`src/rtl/ram_autoconfig_multi.sv`:
```
// ram_autoconfig_multi: presents N_BOARDS Zorro II autoconfig memory boards in
// sequence on one card. It has a synchronous bus-cycle FSM with a registered
// DTACK, per-board RAM chip enables and a control/status register page.
// Optional build macro: MAPROM_EN (map-ROM overlay on F80000-FFFFFF).
module ram_autoconfig_multi #(
    parameter int unsigned N_BOARDS     = 2,
    parameter int unsigned SIZE_LOG2    = 21,
    parameter logic [7:0]  PRODUCT      = 8'h00,
    parameter logic [15:0] MANUFACTURER = 16'h5000,
    parameter logic [11:0] CTRL_BASE    = 12'hE9C
) (
    input  logic                CLK,
    input  logic                RST,
    input  logic                _AS,
    input  logic                _UDS,
    input  logic                RW,
    input  logic [11:0]         AH,
    input  logic [5:0]          AL,
    input  logic [3:0]          D_i,
    input  logic                _configin,
    output logic                _configout,
    output logic [3:0]          D_o,
    output logic                data_oe,
    output logic                DTACK,
    output logic                OVR,
    output logic [N_BOARDS-1:0] ram_ce
);

    localparam int unsigned      CFG_W     = $clog2(N_BOARDS + 1);
    localparam logic [CFG_W-1:0] DONE_IDX  = CFG_W'(N_BOARDS);
    localparam logic [CFG_W-1:0] LAST_IDX  = CFG_W'(N_BOARDS - 1);
    localparam logic [11:0]      RAM_MASK  = 12'(12'hFFF << (SIZE_LOG2 - 12));
    localparam logic [2:0]       SIZE_CODE = 3'(SIZE_LOG2 - 15);

    // Autoconfig register offsets as seen on AL (address bits 6:1)
    localparam logic [5:0] AL_BASE_HI = 6'h24;
    localparam logic [5:0] AL_BASE_LO = 6'h25;
    localparam logic [5:0] AL_SHUTUP  = 6'h26;

    typedef enum logic [1:0] {IDLE, DECODE, ACK, WAIT_END} state_t;

    state_t              state;
    logic                as_meta, as_s, as_prev;
    logic                uds_meta, uds_s;
    logic [CFG_W-1:0]    cfg_idx;
    logic [7:0]          base [N_BOARDS];
    logic [N_BOARDS-1:0] configured;
    logic [N_BOARDS-1:0] shutup;
    logic                write_done;
    logic                cyc_cfg, cyc_ctrl;

    logic                chain_done, chained;
    logic                autoconfig_hit, ctrl_hit, ram_hit;
    logic                maprom_rd;
    logic                wr_stb, acfg_wr;
    logic [3:0]          rd_nibble;
    logic [N_BOARDS-1:0] ram_raw, ram_pri;
    logic                taken;

    assign chain_done     = (cfg_idx == DONE_IDX);
    assign chained        = (cfg_idx < LAST_IDX);
    assign autoconfig_hit = (AH[11:4] == 8'hE8) && !_configin && !chain_done;
    assign ctrl_hit       = (AH == CTRL_BASE);
    assign ram_hit        = |ram_ce;
    assign _configout     = !chain_done;
    assign OVR            = !RST && !_AS && (ctrl_hit || maprom_rd);

    // One write commit per bus cycle: first ACK clock with data strobe low
    assign wr_stb  = (state == ACK) && !as_s && !RW && !uds_s && !write_done;
    assign acfg_wr = wr_stb && cyc_cfg;

`ifdef MAPROM_EN
    logic       maprom_on = 1'b0;
    logic [1:0] arm;
    logic       rom_range;
    logic       ctrl_wr;

    assign rom_range = (AH[11:7] == 5'b11111);
    assign maprom_rd = maprom_on && RW && rom_range;
    assign ctrl_wr   = wr_stb && cyc_ctrl;

    // Arm counter: counts ROM-range writes while the overlay is off, saturating at 3
    always_ff @(posedge CLK or posedge RST) begin
        if (RST) begin
            arm <= 2'd0;
        end else if (ctrl_wr && !D_i[3]) begin
            arm <= 2'd0;
        end else if (state == DECODE && !RW && rom_range && !maprom_on && arm != 2'd3) begin
            arm <= arm + 2'd1;
        end
    end

    // Overlay enable survives RST; only power-up init or a control write changes it
    always_ff @(posedge CLK) begin
        if (ctrl_wr) begin
            maprom_on <= D_i[3] ? (maprom_on || arm == 2'd3) : 1'b0;
        end
    end
`else
    logic maprom_on;
    assign maprom_on = 1'b0;
    assign maprom_rd = 1'b0;
`endif

    // Strobe synchronisers and previous-_AS sample for falling-edge detection
    always_ff @(posedge CLK or posedge RST) begin
        if (RST) begin
            as_meta  <= 1'b1;
            as_s     <= 1'b1;
            as_prev  <= 1'b1;
            uds_meta <= 1'b1;
            uds_s    <= 1'b1;
        end else begin
            as_meta  <= _AS;
            as_s     <= as_meta;
            as_prev  <= as_s;
            uds_meta <= _UDS;
            uds_s    <= uds_meta;
        end
    end

    // RAM decode from the live address; the lowest configured board wins on overlap
    always_comb begin
        ram_raw = '0;
        ram_pri = '0;
        taken   = 1'b0;
        ram_ce  = '0;
        for (int k = 0; k < N_BOARDS; k++) begin
            ram_raw[k] = configured[k] && !shutup[k] &&
                         (((AH ^ {base[k], 4'h0}) & RAM_MASK) == 12'h000);
        end
        for (int k = 0; k < N_BOARDS; k++) begin
            if (ram_raw[k] && !taken) begin
                ram_pri[k] = 1'b1;
                taken      = 1'b1;
            end
        end
        if (!RST && !_AS) begin
            ram_ce = maprom_rd ? N_BOARDS'(1) : ram_pri;
        end
    end

    // Read data for autoconfig and control accesses
    always_comb begin
        rd_nibble = 4'hF;
        if (ctrl_hit) begin
            rd_nibble = {maprom_on, chain_done, |shutup, 1'b0};
        end else begin
            case (AL)
                6'h00:        rd_nibble = 4'hE;
                6'h01:        rd_nibble = {chained, SIZE_CODE};
                6'h02:        rd_nibble = ~PRODUCT[7:4];
                6'h03:        rd_nibble = ~PRODUCT[3:0];
                6'h04:        rd_nibble = 4'h3;
                6'h08:        rd_nibble = ~MANUFACTURER[15:12];
                6'h09:        rd_nibble = ~MANUFACTURER[11:8];
                6'h0A:        rd_nibble = ~MANUFACTURER[7:4];
                6'h0B:        rd_nibble = ~MANUFACTURER[3:0];
                6'h20, 6'h21: rd_nibble = 4'h0;
                default:      rd_nibble = 4'hF;
            endcase
        end
    end

    // Bus-cycle FSM with registered DTACK/data outputs and autoconfig state
    always_ff @(posedge CLK or posedge RST) begin
        if (RST) begin
            state      <= IDLE;
            DTACK      <= 1'b0;
            data_oe    <= 1'b0;
            D_o        <= 4'h0;
            write_done <= 1'b0;
            cyc_cfg    <= 1'b0;
            cyc_ctrl   <= 1'b0;
            cfg_idx    <= '0;
            configured <= '0;
            shutup     <= '0;
            for (int k = 0; k < N_BOARDS; k++) begin
                base[k] <= 8'h00;
            end
        end else begin
            case (state)
                IDLE: begin
                    if (as_prev && !as_s) begin
                        state <= DECODE;
                    end
                end
                DECODE: begin
                    if (autoconfig_hit || ctrl_hit || ram_hit) begin
                        state      <= ACK;
                        DTACK      <= 1'b1;
                        data_oe    <= RW && (autoconfig_hit || ctrl_hit);
                        D_o        <= (RW && (autoconfig_hit || ctrl_hit)) ? rd_nibble : 4'h0;
                        cyc_cfg    <= autoconfig_hit;
                        cyc_ctrl   <= ctrl_hit;
                        write_done <= 1'b0;
                    end else begin
                        state <= WAIT_END;
                    end
                end
                ACK: begin
                    if (as_s) begin
                        state   <= IDLE;
                        DTACK   <= 1'b0;
                        data_oe <= 1'b0;
                        D_o     <= 4'h0;
                    end else if (wr_stb) begin
                        write_done <= 1'b1;
                    end
                    if (acfg_wr) begin
                        for (int k = 0; k < N_BOARDS; k++) begin
                            if (cfg_idx == CFG_W'(k)) begin
                                case (AL)
                                    AL_BASE_LO: base[k][3:0] <= D_i;
                                    AL_BASE_HI: begin
                                        base[k][7:4]  <= D_i;
                                        configured[k] <= 1'b1;
                                    end
                                    AL_SHUTUP:  shutup[k] <= 1'b1;
                                    default:    ;
                                endcase
                            end
                        end
                        if ((AL == AL_BASE_HI || AL == AL_SHUTUP) && !chain_done) begin
                            cfg_idx <= cfg_idx + CFG_W'(1);
                        end
                    end
                end
                WAIT_END: begin
                    if (as_s) begin
                        state <= IDLE;
                    end
                end
                default: state <= IDLE;
            endcase
        end
    end

endmodule

```
`config.mk`:
```
export PLATFORM = ihp-sg13g2
export DESIGN_NAME = ram_autoconfig_multi
export DESIGN_NICKNAME = d
export VERILOG_FILES = /design/src/rtl/ram_autoconfig_multi.sv
export SDC_FILE = /design/constraint.sdc
export NUM_CORES = 1
export LEC_CHECK = 0
export ABC_CLOCK_PERIOD_IN_PS = 1300
export BUFFER_PORTS_ARGS = -buffer_cell sg13g2_buf_2
export CELL_PAD_IN_SITES_DETAIL_PLACEMENT = 2
export CELL_PAD_IN_SITES_GLOBAL_PLACEMENT = 2
export CORE_MARGIN = 25
export CORE_UTILIZATION = 35
export CTS_CLUSTER_SIZE = 8
export DETAILED_ROUTE_END_ITERATION = 7
export GPL_TIMING_DRIVEN = 1
export PLACE_DENSITY = 0.89
export SETUP_SLACK_MARGIN = 0.3
export SLEW_MARGIN = 15
export SYNTH_ARGS = -nofsm -noshare
export SYNTH_HDL_FRONTEND = slang
export SYNTH_SLANG_ARGS = --single-unit
```
`constraint.sdc`:
```
create_clock -name CLK -period 1.3 [get_ports CLK]
set_input_delay 0.195 -clock CLK [delete_from_list [all_inputs] [get_ports CLK]]
set_output_delay 0.195 -clock CLK [all_outputs]
set_load 0.005 [all_outputs]
```
---- Yosys cells after proc, flatten, opt, wreduce, memory -nomap -nowiden ----
Cells that the tools add are included.
cells by class
  shift operators ......................... 0
  mux-type cells .......................... 22
  eq/ne operators ......................... 21
  $mul .................................... 0
  reduce and logical (&&, ||, !) cells .... 52
  bitwise gates (word level) .............. 2
  $add $sub $neg .......................... 1
  magnitude comparators ................... 1
  div/mod/pow operators ................... 0
operator list
  kind                  count
  $eq 6x6->1 const B    5
  $reduce_and 4->1      7
  $logic_not 12->1      2
  $xor 12x12->12        2
  $pmux 4 s5            1
  $logic_and 1x1->1     17
  $mux 4                4
  $eq 12x12->1 const B  1
  $logic_not 1->1       11
  $ne 2x2->1 const B    5
  $mux 1                9
  $eq 8x8->1 const B    1
  $pmux 4 s2            1
  $reduce_or 2->1       4
  $eq 2x2->1 const B    3
  $eq 6x1->1 const B    1
  $eq 6x3->1 const B    1
  $eq 6x4->1 const B    1
  $logic_not 6->1       1
  $mux 2                3
  $pmux 1 s2            3
  $pmux 2 s3            1
  $reduce_and 3->1      2
  $eq 2x1->1 const B    2
  other kinds (7)       11
word-level totals
  latch bits .............................. 0
  memories kept ........................... 0
  flip-flop bits (word level) ............. 37
  bits in writable memories ............... 0
  memory bits (read-only) ................. 0
  output and inout port bits .............. 10

---- Longest topological paths before layout ----
Gate-level depths: netlist (run 1).
  word-level depth ........................ 12
  gate-level depth with buffers ........... 5

---- Worst setup path before layout (run 1) ----
No wires, ideal clock.
  kind .................................... register to register
  start ................................... register state[1]
  end ..................................... register base[5] (netlist bit)
  data required time ...................... 1178 ps
  cell stages (with the launch flop) ...... 6
  path buffers ............................ 0
  slack ................................... 246 ps
  arrival time ............................ 932 ps
  cell sequence ........................... dfrbpq_1 nand2_2 nor4_2 nand3_1 nor3_2 mux2_1
between the ends
  word-level cells in the longest chain between the ends .. 7
ends and longest elaborated chain
  element                              line     RTL
  start: declaration                   42       state_t state;
  start signal: assignment             168      state <= IDLE;
  start signal: assignment             185      state <= DECODE;
  start signal: assignment             190      state <= ACK;
  $eq 2x2->1 *                         69, 182
  $logic_and 1x1->1 (4 in series)      69       assign wr_stb = (state == ACK) && !as_s && !RW && !uds_s && !write_done;
  $logic_and 1x1->1                    70       assign acfg_wr = wr_stb && cyc_cfg;
  $reduce_and 4->1 (no source line) *  -
  end signal: indexed assignment       214      AL_BASE_LO: base[k][3:0] <= D_i;
  end signal: indexed assignment       216      base[k][7:4] <= D_i;
  end: declaration                     46       logic [7:0] base [N_BOARDS];
Every way passes the cells marked *; elsewhere a longest branch is shown, timed or not.
A chain may end at the register's enable or synchronous reset.

---- Worst setup path after layout (run 1) ----
  start ................................... register state[1]
  end ..................................... register D_o[0]
between the ends
  word-level cells in the longest chain between the ends .. 3
  elaborated cells between the ends (all ways) .. 7
  classes of those cells .................. eq/ne: 4; mux: 1; reduce/logical: 2
ends and longest elaborated chain
  element                                                           line  RTL
  $eq 2x1->1 or $eq 2x2->1 (tied branches)                          182   case (state)
  $ne 2x2->1 (no source line) or $reduce_bool 2->1 (tied branches)  -
  $reduce_and 3->1 (no source line)                                 -
  end signal: assignment                                            193   D_o <= (RW && (autoconfig_hit || ctrl_hit)) ? rd_nibble : 4'h0;
  end: declaration                                                  22    output logic [3:0] D_o,
Several ways; a longest one is shown, not always the timed one.

==> summary.txt, run 1 <==
Power and ir drop
  • Leakage: 213 nW
  • VDD IR-drop max: 3.93 mV
  • PwrDens: 538 nW/um^2

Hold path
  • Worst hold start: _UDS
  • Min-delay worst type: in -> reg

Floorplanning
  • Initial Utilization: 0.374
  • IO Count: 38
  • Row cnt: 21
  • Tapcells inserted: 0
  • DIE HEIGHT: 134 um
  • Die ar.: 18100 um^2
  • Die X: 134 um
  • Core area: 6670 um^2

STA
  • Tcrit/Tclk final: 0.923
  • Worst hold slack: 0.120 ns
  • Tmin final: 1.20 ns
  • Skew final: 0.00627 ns
  • RSZ-0062 raised after global routing: true
  • Fin. Hold Viols: 0
  • Worst rel slew slack: 0.904
  • Fin. max-slew vios: 0
  • FMAX: 834 MHz
  • Slew @ Worst Pin: 0.240 ns
  • Max-fanout violation count: 0
  • Setup-failing EPs final: 0

Placed design
  • PortBufs: 36
  • Post-DP HPWL: 4970 um
  • GP Congestion: 0.495
  • Placed cell area: 2920 um^2

Setup path
  • CP startpoint kind: flop
  • Setup slack, reg-to-reg: 0.10 ns
  • CP max-delay cell: dfrbpq_2
  • Register-to-Register Path Depth: 9
  • Crit path max fanout: 4
  • Largest stage delay, worst path: 0.20 ns
  • Setup crit start: state[1]$_DFFE_PP0P_
  • Critical path required time: 1.38 ns
  • Critical R2R Launch: state[1]$_DFFE_PP0P_
  • Worst EP arrival: 1.28 ns
  • Crit Path Class: reg -> reg
  • Critical path, cell by cell: buf_8 -> nand2b_2 -> nor4_2 -> buf_2 -> buf_1 -> nand3_1 -> buf_4 -> a21oi_2 -> a21o_1
  • CP endpoint kind: flop
  • End point of the critical path: D_o[0]$_DFFE_PP0P_
  • Reg-to-reg endpoint: D_o[0]$_DFFE_PP0P_

Clock network
  • H-tree level count: 2
  • # hold bufs at CTS: 0
  • CTS Sinks: 27
  • Clk pin slew, worst setup/hold paths: 0.05 ns
  • CTS tree: built
  • CTS max path bufs: 2
  • Root Driver: buf_4
  • Num CTS Buffers: 5
  • Worst-Skew Late Latency: 0.20 ns

Route
  • # DRC: 0
  • Post-Route WL: 8430 um
  • DR vias/cell: 6.18
  • Vias: 1482
  • Detailed-route wire length per cell: 35.1 um
  • 1st-iter DRT viols: 73
  • Drt first pass iters: 4
  • Number of nets with antenna violations after routing: 0

Finish
  • Most frequent cells in the layout: buf_1 (47), buf_2 (45), dfrbpq_1 (16)
  • Final instance area: 3610 um^2
  • Area occupied by multi-input gates: 1220 um^2
  • Share of cells above drive strength 1: 0.392
  • Fillers: 411
  • Reg area: 1340 um^2
  • Ant. Diodes: 0
  • Area growth syn-to-layout: 44.7%
  • Net count, final: 269
  • Commonest non-fill, non-tap cell in the layout: buf_1

Yosys
  • Share of the yosys chip area belonging to registers: 0.530
  • Mapped cell area: 2500 um^2
  • Syn_area_per_cell: 18.5 um^2
  • Syn Inst Count: 135
  • Number of synthesized register bits: 27
  • YS warnings: 1
  • Syn nets: 163
  • Distinct cells, synth: 27

Global route
  • All-Layer GR Usage: 0.0619
  • Initial antenna violation count: 0
  • Pin count of the biggest net entering global routing: 9
  • Grt total ovfl: 0
  • First-pass GRT wire length: 12000 um
  • Vias in the first global route: 1545

Outcome
  • Status: finished clean

Job
  • MaxCap Viol Count: 0
-- cells by family after synthesis --
logic type      share of synthesized area
compound gates                      0.113
flops                               0.530
buf+inv                            0.0109
mux                                0.0436
xor+xnor                           0.0465
simple gates                        0.257
-- timing repair --
action | 4_1_cts | 5_1_grt
endpoints found under the setup margin | 24 | 26
setup buffers | 33 | 17
pin swaps | 23 | 15
gates cloned | 0 | 0
gates resized for setup | 26 | 17
endpoints found under the hold margin | 0 | 0
-- power by group --
part	switching [mW]	total, mW	internal (mW)
combinational	0.180	0.378	0.199
sequential	0.0418	1.24	1.20
clock	0.177	0.322	0.145
total	0.398	1.94	1.54
-- worst max-delay path, delay by kind of cell (launching register included) --
family	cells	cell delay (ns)
buffers and inverters	4	0.39
flip-flops	1	0.20
AO/OA/AOI/OAI	2	0.14
AND/OR/NAND/NOR	3	0.35
-- worst min-delay path by stage --
stage,endpoint,slack [ns],depth (start not counted)
6_report,uds_meta$_DFF_PP1_,0.12,2
2_1_floorplan,as_s$_DFF_PP1_,0.18,0
4_1_cts,uds_meta$_DFF_PP1_,0.10,2
3_3_place_gp,uds_s$_DFF_PP1_,0.19,0
3_5_place_dp,uds_s$_DFF_PP1_,0.19,0
5_1_grt,uds_meta$_DFF_PP1_,0.11,2
-- flip-flops by register name (all words and copies together), names as in the netlist --
name and count:
DTACK 1, D_o 4, as_meta 1, as_prev 1, as_s 1, base 6
cfg_idx 2, configured 2, cyc_cfg 1, data_oe 1, shutup 2, state 2
uds_meta 1, uds_s 1, write_done 1
-- stage by stage --
| stage | setup WS (ns) | cells | setup TNS, ns | util | total power, mW |
|---|---|---|---|---|---|
| after floorplan | 0.246 | 135 | 0 | - | 1.35 |
| after global placement | 0.0588 | 184 | 0 | 0.438 | 1.42 |
| after detailed placement | -0.00502 | 184 | -0.00641 | 0.438 | 1.44 |
| after CTS | 0.120 | 223 | 0 | 0.509 | 1.84 |
| after global routing | 0.0215 | 240 | 0 | 0.542 | 2.02 |
| final | 0.100 | 240 | 0 | 0.542 | 1.94 |
-- routing by layer --
| metal | vias up | GRT usage | wire length (um) | share of wire |
|---|---|---|---|---|
| Metal5 | - | 0 | 0 | 0 |
| Metal4 | 0 | 0.00258 | 451 | 0.054 |
| Metal3 | 56 | 0.0767 | 2840 | 0.34 |
| Metal2 | 723 | 0.181 | 5130 | 0.61 |
| Metal1 | 703 | - | - | - |
-- layout make-up --
cell class / instances / share of cell area
Timing Repair Buffer: 99 / 0.260
Clock inverter: 1 / 0.00151
Inverter: 5 / 0.00753
Clock buffer: 5 / 0.0201
Multi-Input combinational cell: 103 / 0.339
Sequential cell: 27 / 0.372
-- cell usage after synthesis --
| cell | n | share of area |
|---|---|---|
| and2_1 | 7 | 0.025 |
| or2_1 | 3 | 0.011 |
| and4_1 | 1 | 0.0058 |
| and3_1 | 3 | 0.015 |
| nand3b_1 | 1 | 0.0051 |
| inv_1 | 5 | 0.011 |
| nor2_1 | 11 | 0.032 |
| o21ai_1 | 8 | 0.029 |
| nor2b_1 | 1 | 0.0036 |
| nand2b_2 | 1 | 0.0058 |
| dfrbpq_1 | 27 | 0.53 |
| nand2_2 | 1 | 0.0044 |
| nor4_2 | 5 | 0.044 |
| mux2_1 | 6 | 0.044 |
| or2_2 | 1 | 0.0044 |
| a21oi_1 | 5 | 0.018 |
| a221oi_1 | 1 | 0.0058 |
| nor4_1 | 1 | 0.0044 |
| a22oi_1 | 2 | 0.0087 |
| nand2b_1 | 10 | 0.036 |
| a21o_1 | 10 | 0.051 |
| nor3_1 | 5 | 0.018 |
| nand2_1 | 7 | 0.020 |
| nor3_2 | 1 | 0.0065 |
| xor2_1 | 7 | 0.041 |
| xnor2_1 | 1 | 0.0058 |
| nand3_1 | 4 | 0.015 |
Power figures use the tool's default switching activity.
==> run 2, diff against run 1 <==
--- a/config.mk
+++ b/config.mk
@@ -9,7 +9,7 @@
 export BUFFER_PORTS_ARGS = -buffer_cell sg13g2_buf_2
 export CELL_PAD_IN_SITES_DETAIL_PLACEMENT = 2
 export CELL_PAD_IN_SITES_GLOBAL_PLACEMENT = 2
-export CORE_MARGIN = 25
+export CORE_MARGIN = 20
 export CORE_UTILIZATION = 35
 export CTS_CLUSTER_SIZE = 8
 export DETAILED_ROUTE_END_ITERATION = 7
==> run 2 against run 1 <==
Combinational power is 8.5% lower. Via count shrank 14%. Worst hold slack worse by 0.018 ns. Wire length down 19%. Non-clock buffer count shrank 15. Clock-buffer cell count unchanged. Critical path type unchanged.
==> summary.txt, run 2 (synthesis gave the netlist of run 1 again) <==
STA
  • FMAX: 806 MHz (-3.3%)
  • Slew @ Worst Pin: 0.252 ns (+0.0122 ns)
  • Tmin final: 1.24 ns (+0.0409 ns)
  • Tcrit/Tclk final: 0.954 (+0.0314)
  • Setup TNS: 0 ns (unchanged)
  • Fin. max-slew vios: 0 (unchanged)
  • Skew final: 0.00825 ns (+0.00198 ns)
  • Final worst slack: 0.0594 ns (-0.0409 ns)
  • Fin. Hold Viols: 0 (unchanged)
  • Setup-failing EPs final: 0 (unchanged)
  • Max-fanout violation count: 0 (unchanged)
  • Worst rel slew slack: 0.899 (-0.00488)
  • RSZ-0062 raised after global routing: true

Route
  • Detailed-route wire length per cell: 30.3 um (-14%)
  • WL Metal4: 53 um (-88%)
  • Drt first pass iters: 4 (unchanged)
  • DR vias/cell: 5.69 (-7.8%)
  • 1st-iter DRT viols: 39 (-47%)
  • Post-Route WL: 6820 um (-19%)
  • Metal2 wire length: 4340 um (-15%)
  • Vias: 1281 (-14%)
  • Number of nets with antenna violations after routing: 0 (unchanged)
  • Metal3 WL: 2430 um (-15%)
  • # DRC: 0 (unchanged)

Power and ir drop
  • PwrDens: 553 nW/um^2 (+2.8%)
  • Sequential power share: 0.650 (+0.010)
  • Total power: 1.90 mW (-2.0%)
  • Gate power share: 0.182 (-0.013)
  • NetSw: 367 uW (-8.0%)
  • Pint: 1.54 mW (-0.52%)
  • VDD IR-drop max: 5.04 mV (+28%)
  • Leakage: 216 nW (+1.4%)
  • Sw Ratio: 0.193 (-0.0124)
  • Clock power frac: 0.169 (+0.003)

Floorplanning
  • Core area: 6670 um^2 (unchanged)
  • Initial Utilization: 0.374 (unchanged)
  • DIE HEIGHT: 124 um (-7.4%)
  • Die ar.: 15500 um^2 (-14%)
  • IO Count: 38 (unchanged)
  • Die X: 124 um (-7.4%)
  • Tapcells inserted: 0 (unchanged)
  • Row cnt: 21 (unchanged)

Placed design
  • Post-DP HPWL: 4680 um (-5.8%)
  • Placed cell area: 2920 um^2 (unchanged)
  • Placed insts: 184 (unchanged)
  • GP Congestion: 0.503 (+1.6%)
  • DP Worst Slack: -0.00340 ns (+0.00162 ns)
  • PortBufs: 36 (unchanged)

Finish
  • Fillers: 431 (+4.9%)
  • Ant. Diodes: 0 (unchanged)
  • Most frequent cells in the layout: buf_2 (43), buf_1 (36), dfrbpq_1 (22)
  • Net count, final: 254 (-5.6%)
  • Final instance area: 3440 um^2 (-4.7%)
  • Largest register by flop count: base
  • Area growth syn-to-layout: 37.9%
  • Non-filler instance count after layout: 225 (-6.3%)
  • Share of cells above drive strength 1: 0.351 (-0.0406)
  • Largest regs: base x6, D_o x4
  • Max reg flops: 6 (unchanged)
  • Commonest non-fill, non-tap cell in the layout: buf_2

Clock network
  • CTS tree: built
  • H-tree level count: 2 (unchanged)
  • CTS Sinks: 27 (unchanged)
  • Root Driver: buf_4
  • Worst-Skew Late Latency: 0.20 ns (about the same)
  • Num CTS Buffers: 5 (unchanged)
  • CTS max path bufs: 2 (unchanged)
  • Clk pin slew, worst setup/hold paths: 0.05 ns (about the same)

Setup path
  • Register-to-Register Path Depth: 9 (unchanged)
  • Setup slack, reg-to-reg: 0.06 ns (-0.04 ns)
  • Setup crit start: as_s$_DFF_PP1_
  • Crit path max fanout: 4 (unchanged)
  • Crit Path Class: reg -> reg
  • Critical path, cell by cell: nand2_2 -> nor4_2 -> nand3_1 -> buf_4 -> buf_1 -> buf_1 -> buf_2 -> nor2_2 -> a21o_1
  • Critical path required time: 1.38 ns (about the same)
  • Most used cell, CP: buf_1
  • Reg-to-reg endpoint: shutup[1]$_DFFE_PP0P_
  • Largest stage delay, worst path: 0.24 ns (+0.04 ns)
  • CP startpoint kind: flop
  • Worst EP arrival: 1.33 ns (+0.05 ns)
  • Critical R2R Launch: as_s$_DFF_PP1_
  • CP max-delay cell: nor4_2
  • End point of the critical path: shutup[1]$_DFFE_PP0P_
  • CP endpoint kind: flop

Global route
  • Vias in the first global route: 1394 (-9.8%)
  • All-Layer GR Usage: 0.0574 (-0.00456)
  • Pin count of the biggest net entering global routing: 9 (unchanged)
  • Initial antenna violation count: 0 (unchanged)
  • First-pass GRT wire length: 9840 um (-18%)
  • Grt total ovfl: 0 (unchanged)

Hold path
  • Min-delay worst type: in -> reg

Job
  • MaxCap Viol Count: 0 (unchanged)

Outcome
  • Status: finished clean
## run 2: worst min path at each step
stage / end / slack, ns / depth (start not counted) / startpoint
after detailed placement: uds_s$_DFF_PP1_ / 0.19 / 0 / uds_meta$_DFF_PP1_
after global placement: uds_s$_DFF_PP1_ / 0.19 / 0 / uds_meta$_DFF_PP1_
after CTS: uds_meta$_DFF_PP1_ / 0.1 / 2 / _UDS
after global routing: uds_meta$_DFF_PP1_ / 0.09 / 2 / _UDS
after floorplan: as_s$_DFF_PP1_ / 0.18 / 0 / as_meta$_DFF_PP1_
final: uds_meta$_DFF_PP1_ / 0.10 / 2 / _UDS
## run 2: final cells by class
cell class                 count  area (um^2)  area share
timing repair buffer          84          804       0.233
clock buffer                   5         72.6      0.0211
clock inverter                 1         5.44     0.00158
multi-input combinational    103         1200       0.349
sequential                    27         1330       0.387
inverter                       5         27.2     0.00790
## run 2: layer usage
metal   part of all wire  vias to the layer above  global-route usage
Metal5                 0                        -                   0
Metal4            0.0078                        0                   0
Metal3              0.36                       12              0.0758
Metal2              0.64                      597               0.165
Metal1                 -                      672                   -
## run 2: power groups by stage
| stage | registers (mW) | clock network [mW] | logic (mW) |
|---|---|---|---|
| 2_1_floorplan | 1.23 | 0 | 0.114 |
| 3_3_place_gp | 1.23 | 0 | 0.187 |
| 3_5_place_dp | 1.24 | 0 | 0.203 |
| 4_1_cts | 1.23 | 0.326 | 0.294 |
| 5_1_grt | 1.24 | 0.363 | 0.376 |
| 6_report | 1.24 | 0.321 | 0.346 |
## run 2: metrics by stage
stage	utilization	hold WS, ns
4_1_cts	0.491	0.0961
6_report	0.516	0.102
3_5_place_dp	0.438	0.187
5_1_grt	0.516	0.0859
3_3_place_gp	0.438	0.186
2_1_floorplan	-	0.184
## run 2: worst max-delay path, delay by kind of cell (launching register included)
family                 cells  cell delay, ns
AO/OA/AOI/OAI              1            0.10
flip-flops                 1            0.21
AND/OR/NAND/NOR            4            0.50
buffers and inverters      4            0.31
## run 2: what timing repair did
action                     CTS  global route
gates resized for setup     17            15
pin swaps                   15            16
setup buffers               23            12
setup endpoints to repair   24            26
hold buffers                 0             0
cloned                       0             0
hold endpoints to repair     0             0
==> run 3, diff against run 2 <==
--- a/config.mk
+++ b/config.mk
@@ -15,6 +15,7 @@
 export DETAILED_ROUTE_END_ITERATION = 7
 export GPL_TIMING_DRIVEN = 1
 export PLACE_DENSITY = 0.89
+export REMOVE_ABC_BUFFERS = 1
 export SETUP_SLACK_MARGIN = 0.3
 export SLEW_MARGIN = 15
 export SYNTH_ARGS = -nofsm -noshare
==> run 3 against run 2 <==
Worst hold slack worse by 0.0015 ns. Clock power about the same. Via count up 1.3%. Fmax up 1.3%. Register-to-register slack better by 0.05 ns. Sequential cell count unchanged. Worst setup slack better by 0.016 ns. First-iteration DRC count up 38%. Critical path depth down 3. Die area unchanged. Sequential share of layout area up 0.26 points. Combinational power down 25%. Critical endpoint is now ram_ce[1]. Highest routed layer unchanged.
==> summary.txt, run 3 (synthesis gave the netlist of run 1 again) <==
Finish
  • Net count, final: 252 (-0.79%)
  • Commonest non-fill, non-tap cell in the layout: buf_2
  • Fillers: 425 (-1.4%)
  • Final instance area: 3440 um^2 (unchanged)
  • Area growth syn-to-layout: 37.9% (unchanged)
  • Post-layout util: 0.516 (unchanged)
  • Share of cells above drive strength 1: 0.368 (+0.0166)
  • Largest register by flop count: base
  • Max reg flops: 6 (unchanged)
  • Largest regs: base x6, D_o x4
  • Ant. Diodes: 0 (unchanged)
  • Most frequent cells in the layout: buf_2 (43), buf_1 (34), dfrbpq_1 (17)

Clock network
  • H-tree level count: 2 (unchanged)
  • Worst-Skew Late Latency: 0.20 ns (about the same)
  • Num CTS Buffers: 5 (unchanged)
  • Clk pin slew, worst setup/hold paths: 0.05 ns (about the same)
  • CTS Sinks: 27 (unchanged)
  • CTS tree: built
  • Root Driver: buf_4
  • CTS max path bufs: 2 (unchanged)
  • # hold bufs at CTS: 0 (unchanged)

Floorplanning
  • Initial Utilization: 0.374 (unchanged)
  • DIE HEIGHT: 124 um (unchanged)
  • Die ar.: 15500 um^2 (unchanged)
  • Core area: 6670 um^2 (unchanged)
  • Tapcells inserted: 0 (unchanged)
  • Die X: 124 um (unchanged)
  • IO Count: 38 (unchanged)
  • Row cnt: 21 (unchanged)

Route
  • Number of nets with antenna violations after routing: 0 (unchanged)
  • Vias: 1298 (+1.3%)
  • 1st-iter DRT viols: 54 (+38%)
  • Drt first pass iters: 4 (unchanged)
  • DR vias/cell: 5.82 (+2.2%)
  • Post-Route WL: 6860 um (+0.57%)
  • # DRC: 0 (unchanged)
  • Detailed-route wire length per cell: 30.8 um (+1.5%)

STA
  • Worst rel slew slack: 0.910 (+0.0101)
  • Skew final: 0.00673 ns (-0.00152 ns)
  • Max-fanout violation count: 0 (unchanged)
  • FMAX: 817 MHz (+1.3%)
  • Worst hold slack: 0.100 ns (-0.00155 ns)
  • Fin. Hold Viols: 0 (unchanged)
  • Fin. max-slew vios: 0 (unchanged)
  • Tmin final: 1.22 ns (-0.0165 ns)
  • Tcrit/Tclk final: 0.942 (-0.0127)
  • Setup-failing EPs final: 0 (unchanged)
  • RSZ-0062 raised after global routing: true
  • Slew @ Worst Pin: 0.227 ns (-0.0252 ns)

Global route
  • First-pass GRT wire length: 9550 um (-2.9%)
  • Pin count of the biggest net entering global routing: 9 (unchanged)
  • Vias in the first global route: 1343 (-3.7%)
  • Grt total ovfl: 0 (unchanged)
  • All-Layer GR Usage: 0.0567 (-0.000650)
  • Initial antenna violation count: 0 (unchanged)

Job
  • MaxCap Viol Count: 0 (unchanged)

Power and ir drop
  • VDD IR-drop max: 3.27 mV (-35%)
  • PwrDens: 528 nW/um^2 (-4.5%)
  • Leakage: 218 nW (+1.0%)
  • Total power: 1.82 mW (-4.5%)

Setup path
  • Crit path max fanout: 2 (-2)
  • Critical path required time: 1.11 ns (-0.27 ns)
  • CP max-delay cell: dfrbpq_2
  • Worst EP arrival: 1.03 ns (-0.30 ns)
  • CP startpoint kind: flop
  • Largest stage delay, worst path: 0.20 ns (-0.04 ns)
  • Critical path buffers and inverters: 2 (-2)
  • CP endpoint kind: output pin
  • Most used cell, CP: buf_2
  • Critical path, cell by cell: xor2_1 -> nor4_2 -> buf_2 -> nand2_2 -> nor2_2 -> buf_2
  • Delay-heaviest family, CP: simple AND/OR/NAND/NOR gates
  • Crit Path Class: reg -> out

Outcome
  • Status: finished clean

Hold path
  • Min-delay worst type: in -> reg

Placed design
  • Placed cell area: 2910 um^2 (-0.12%)
  • PortBufs: 36 (unchanged)
  • Post-DP HPWL: 4620 um (-1.2%)
  • GP Congestion: 0.506 (+0.46%)
run 3: changes by cell type in the layout (fill, tap and decap cells not counted), sizes merged:
cell,previous run,this run
buf,89,87
run 3: metrics by stage:
step                      setup slack (ns)  setup TNS (ns)  std cells
after global placement              0.0561               0        183
after detailed placement           -0.0131         -0.0327        183
after global routing              -0.00220        -0.00220        223
after CTS                            0.101               0        208
after floorplan                      0.246               0        135
final                               0.0759               0        223
run 3: worst register-to-register path, delay by kind of cell, from the launching register on:
kind / cells / stage delay, ns
flops: 1 / 0.21
mux: 1 / 0.15
buf+inv: 2 / 0.24
simple gates: 4 / 0.49
run 3: metal layers:
| layer | vias up | GRT usage | wire (um) |
|---|---|---|---|
| Metal5 | - | 0 | 0 |
| Metal4 | 0 | 0 | 215 |
| Metal3 | 23 | 0.0742 | 2380 |
| Metal2 | 604 | 0.164 | 4270 |
| Metal1 | 671 | - | - |
run 3: path summary, 6_finish.rpt:
path	start	endpoint	slack (ns)	cells past startpoint
max	base[6]$_DFFE_PP0P_	ram_ce[1]	0.08	6
max reg2reg	as_s$_DFF_PP1_	base[6]$_DFFE_PP0P_	0.11	7
max in group asynchronous	RST	D_o[3]$_DFFE_PP0P_	0.62	4
min reg2reg	uds_meta$_DFF_PP1_	uds_s$_DFF_PP1_	0.20	0
min	_UDS	uds_meta$_DFF_PP1_	0.10	2
min in group asynchronous	RST	base[15]$_DFFE_PP0P_	0.33	2
run 3: final cells by class:
cell class	instances	area (um^2)	area share
Inverter	5	27.2	0.00790
Timing Repair Buffer	82	798	0.232
Multi-Input combinational cell	103	1200	0.348
Sequential cell	27	1340	0.389
Clock inverter	1	5.44	0.00158
Clock buffer	5	72.6	0.0211
run 3: power by group:
| group | switching (mW) | internal (mW) | total [mW] |
|---|---|---|---|
| logic | 0.122 | 0.138 | 0.260 |
| clock network | 0.179 | 0.145 | 0.324 |
| registers | 0.0362 | 1.20 | 1.23 |
| total | 0.337 | 1.48 | 1.82 |
run 3: what timing repair did:
| action | CTS | global route |
|---|---|---|
| pin swaps | 15 | 21 |
| resized for setup | 17 | 17 |
| setup endpoints to repair | 24 | 25 |
| setup buffers | 19 | 15 |
| cloned | 0 | 0 |
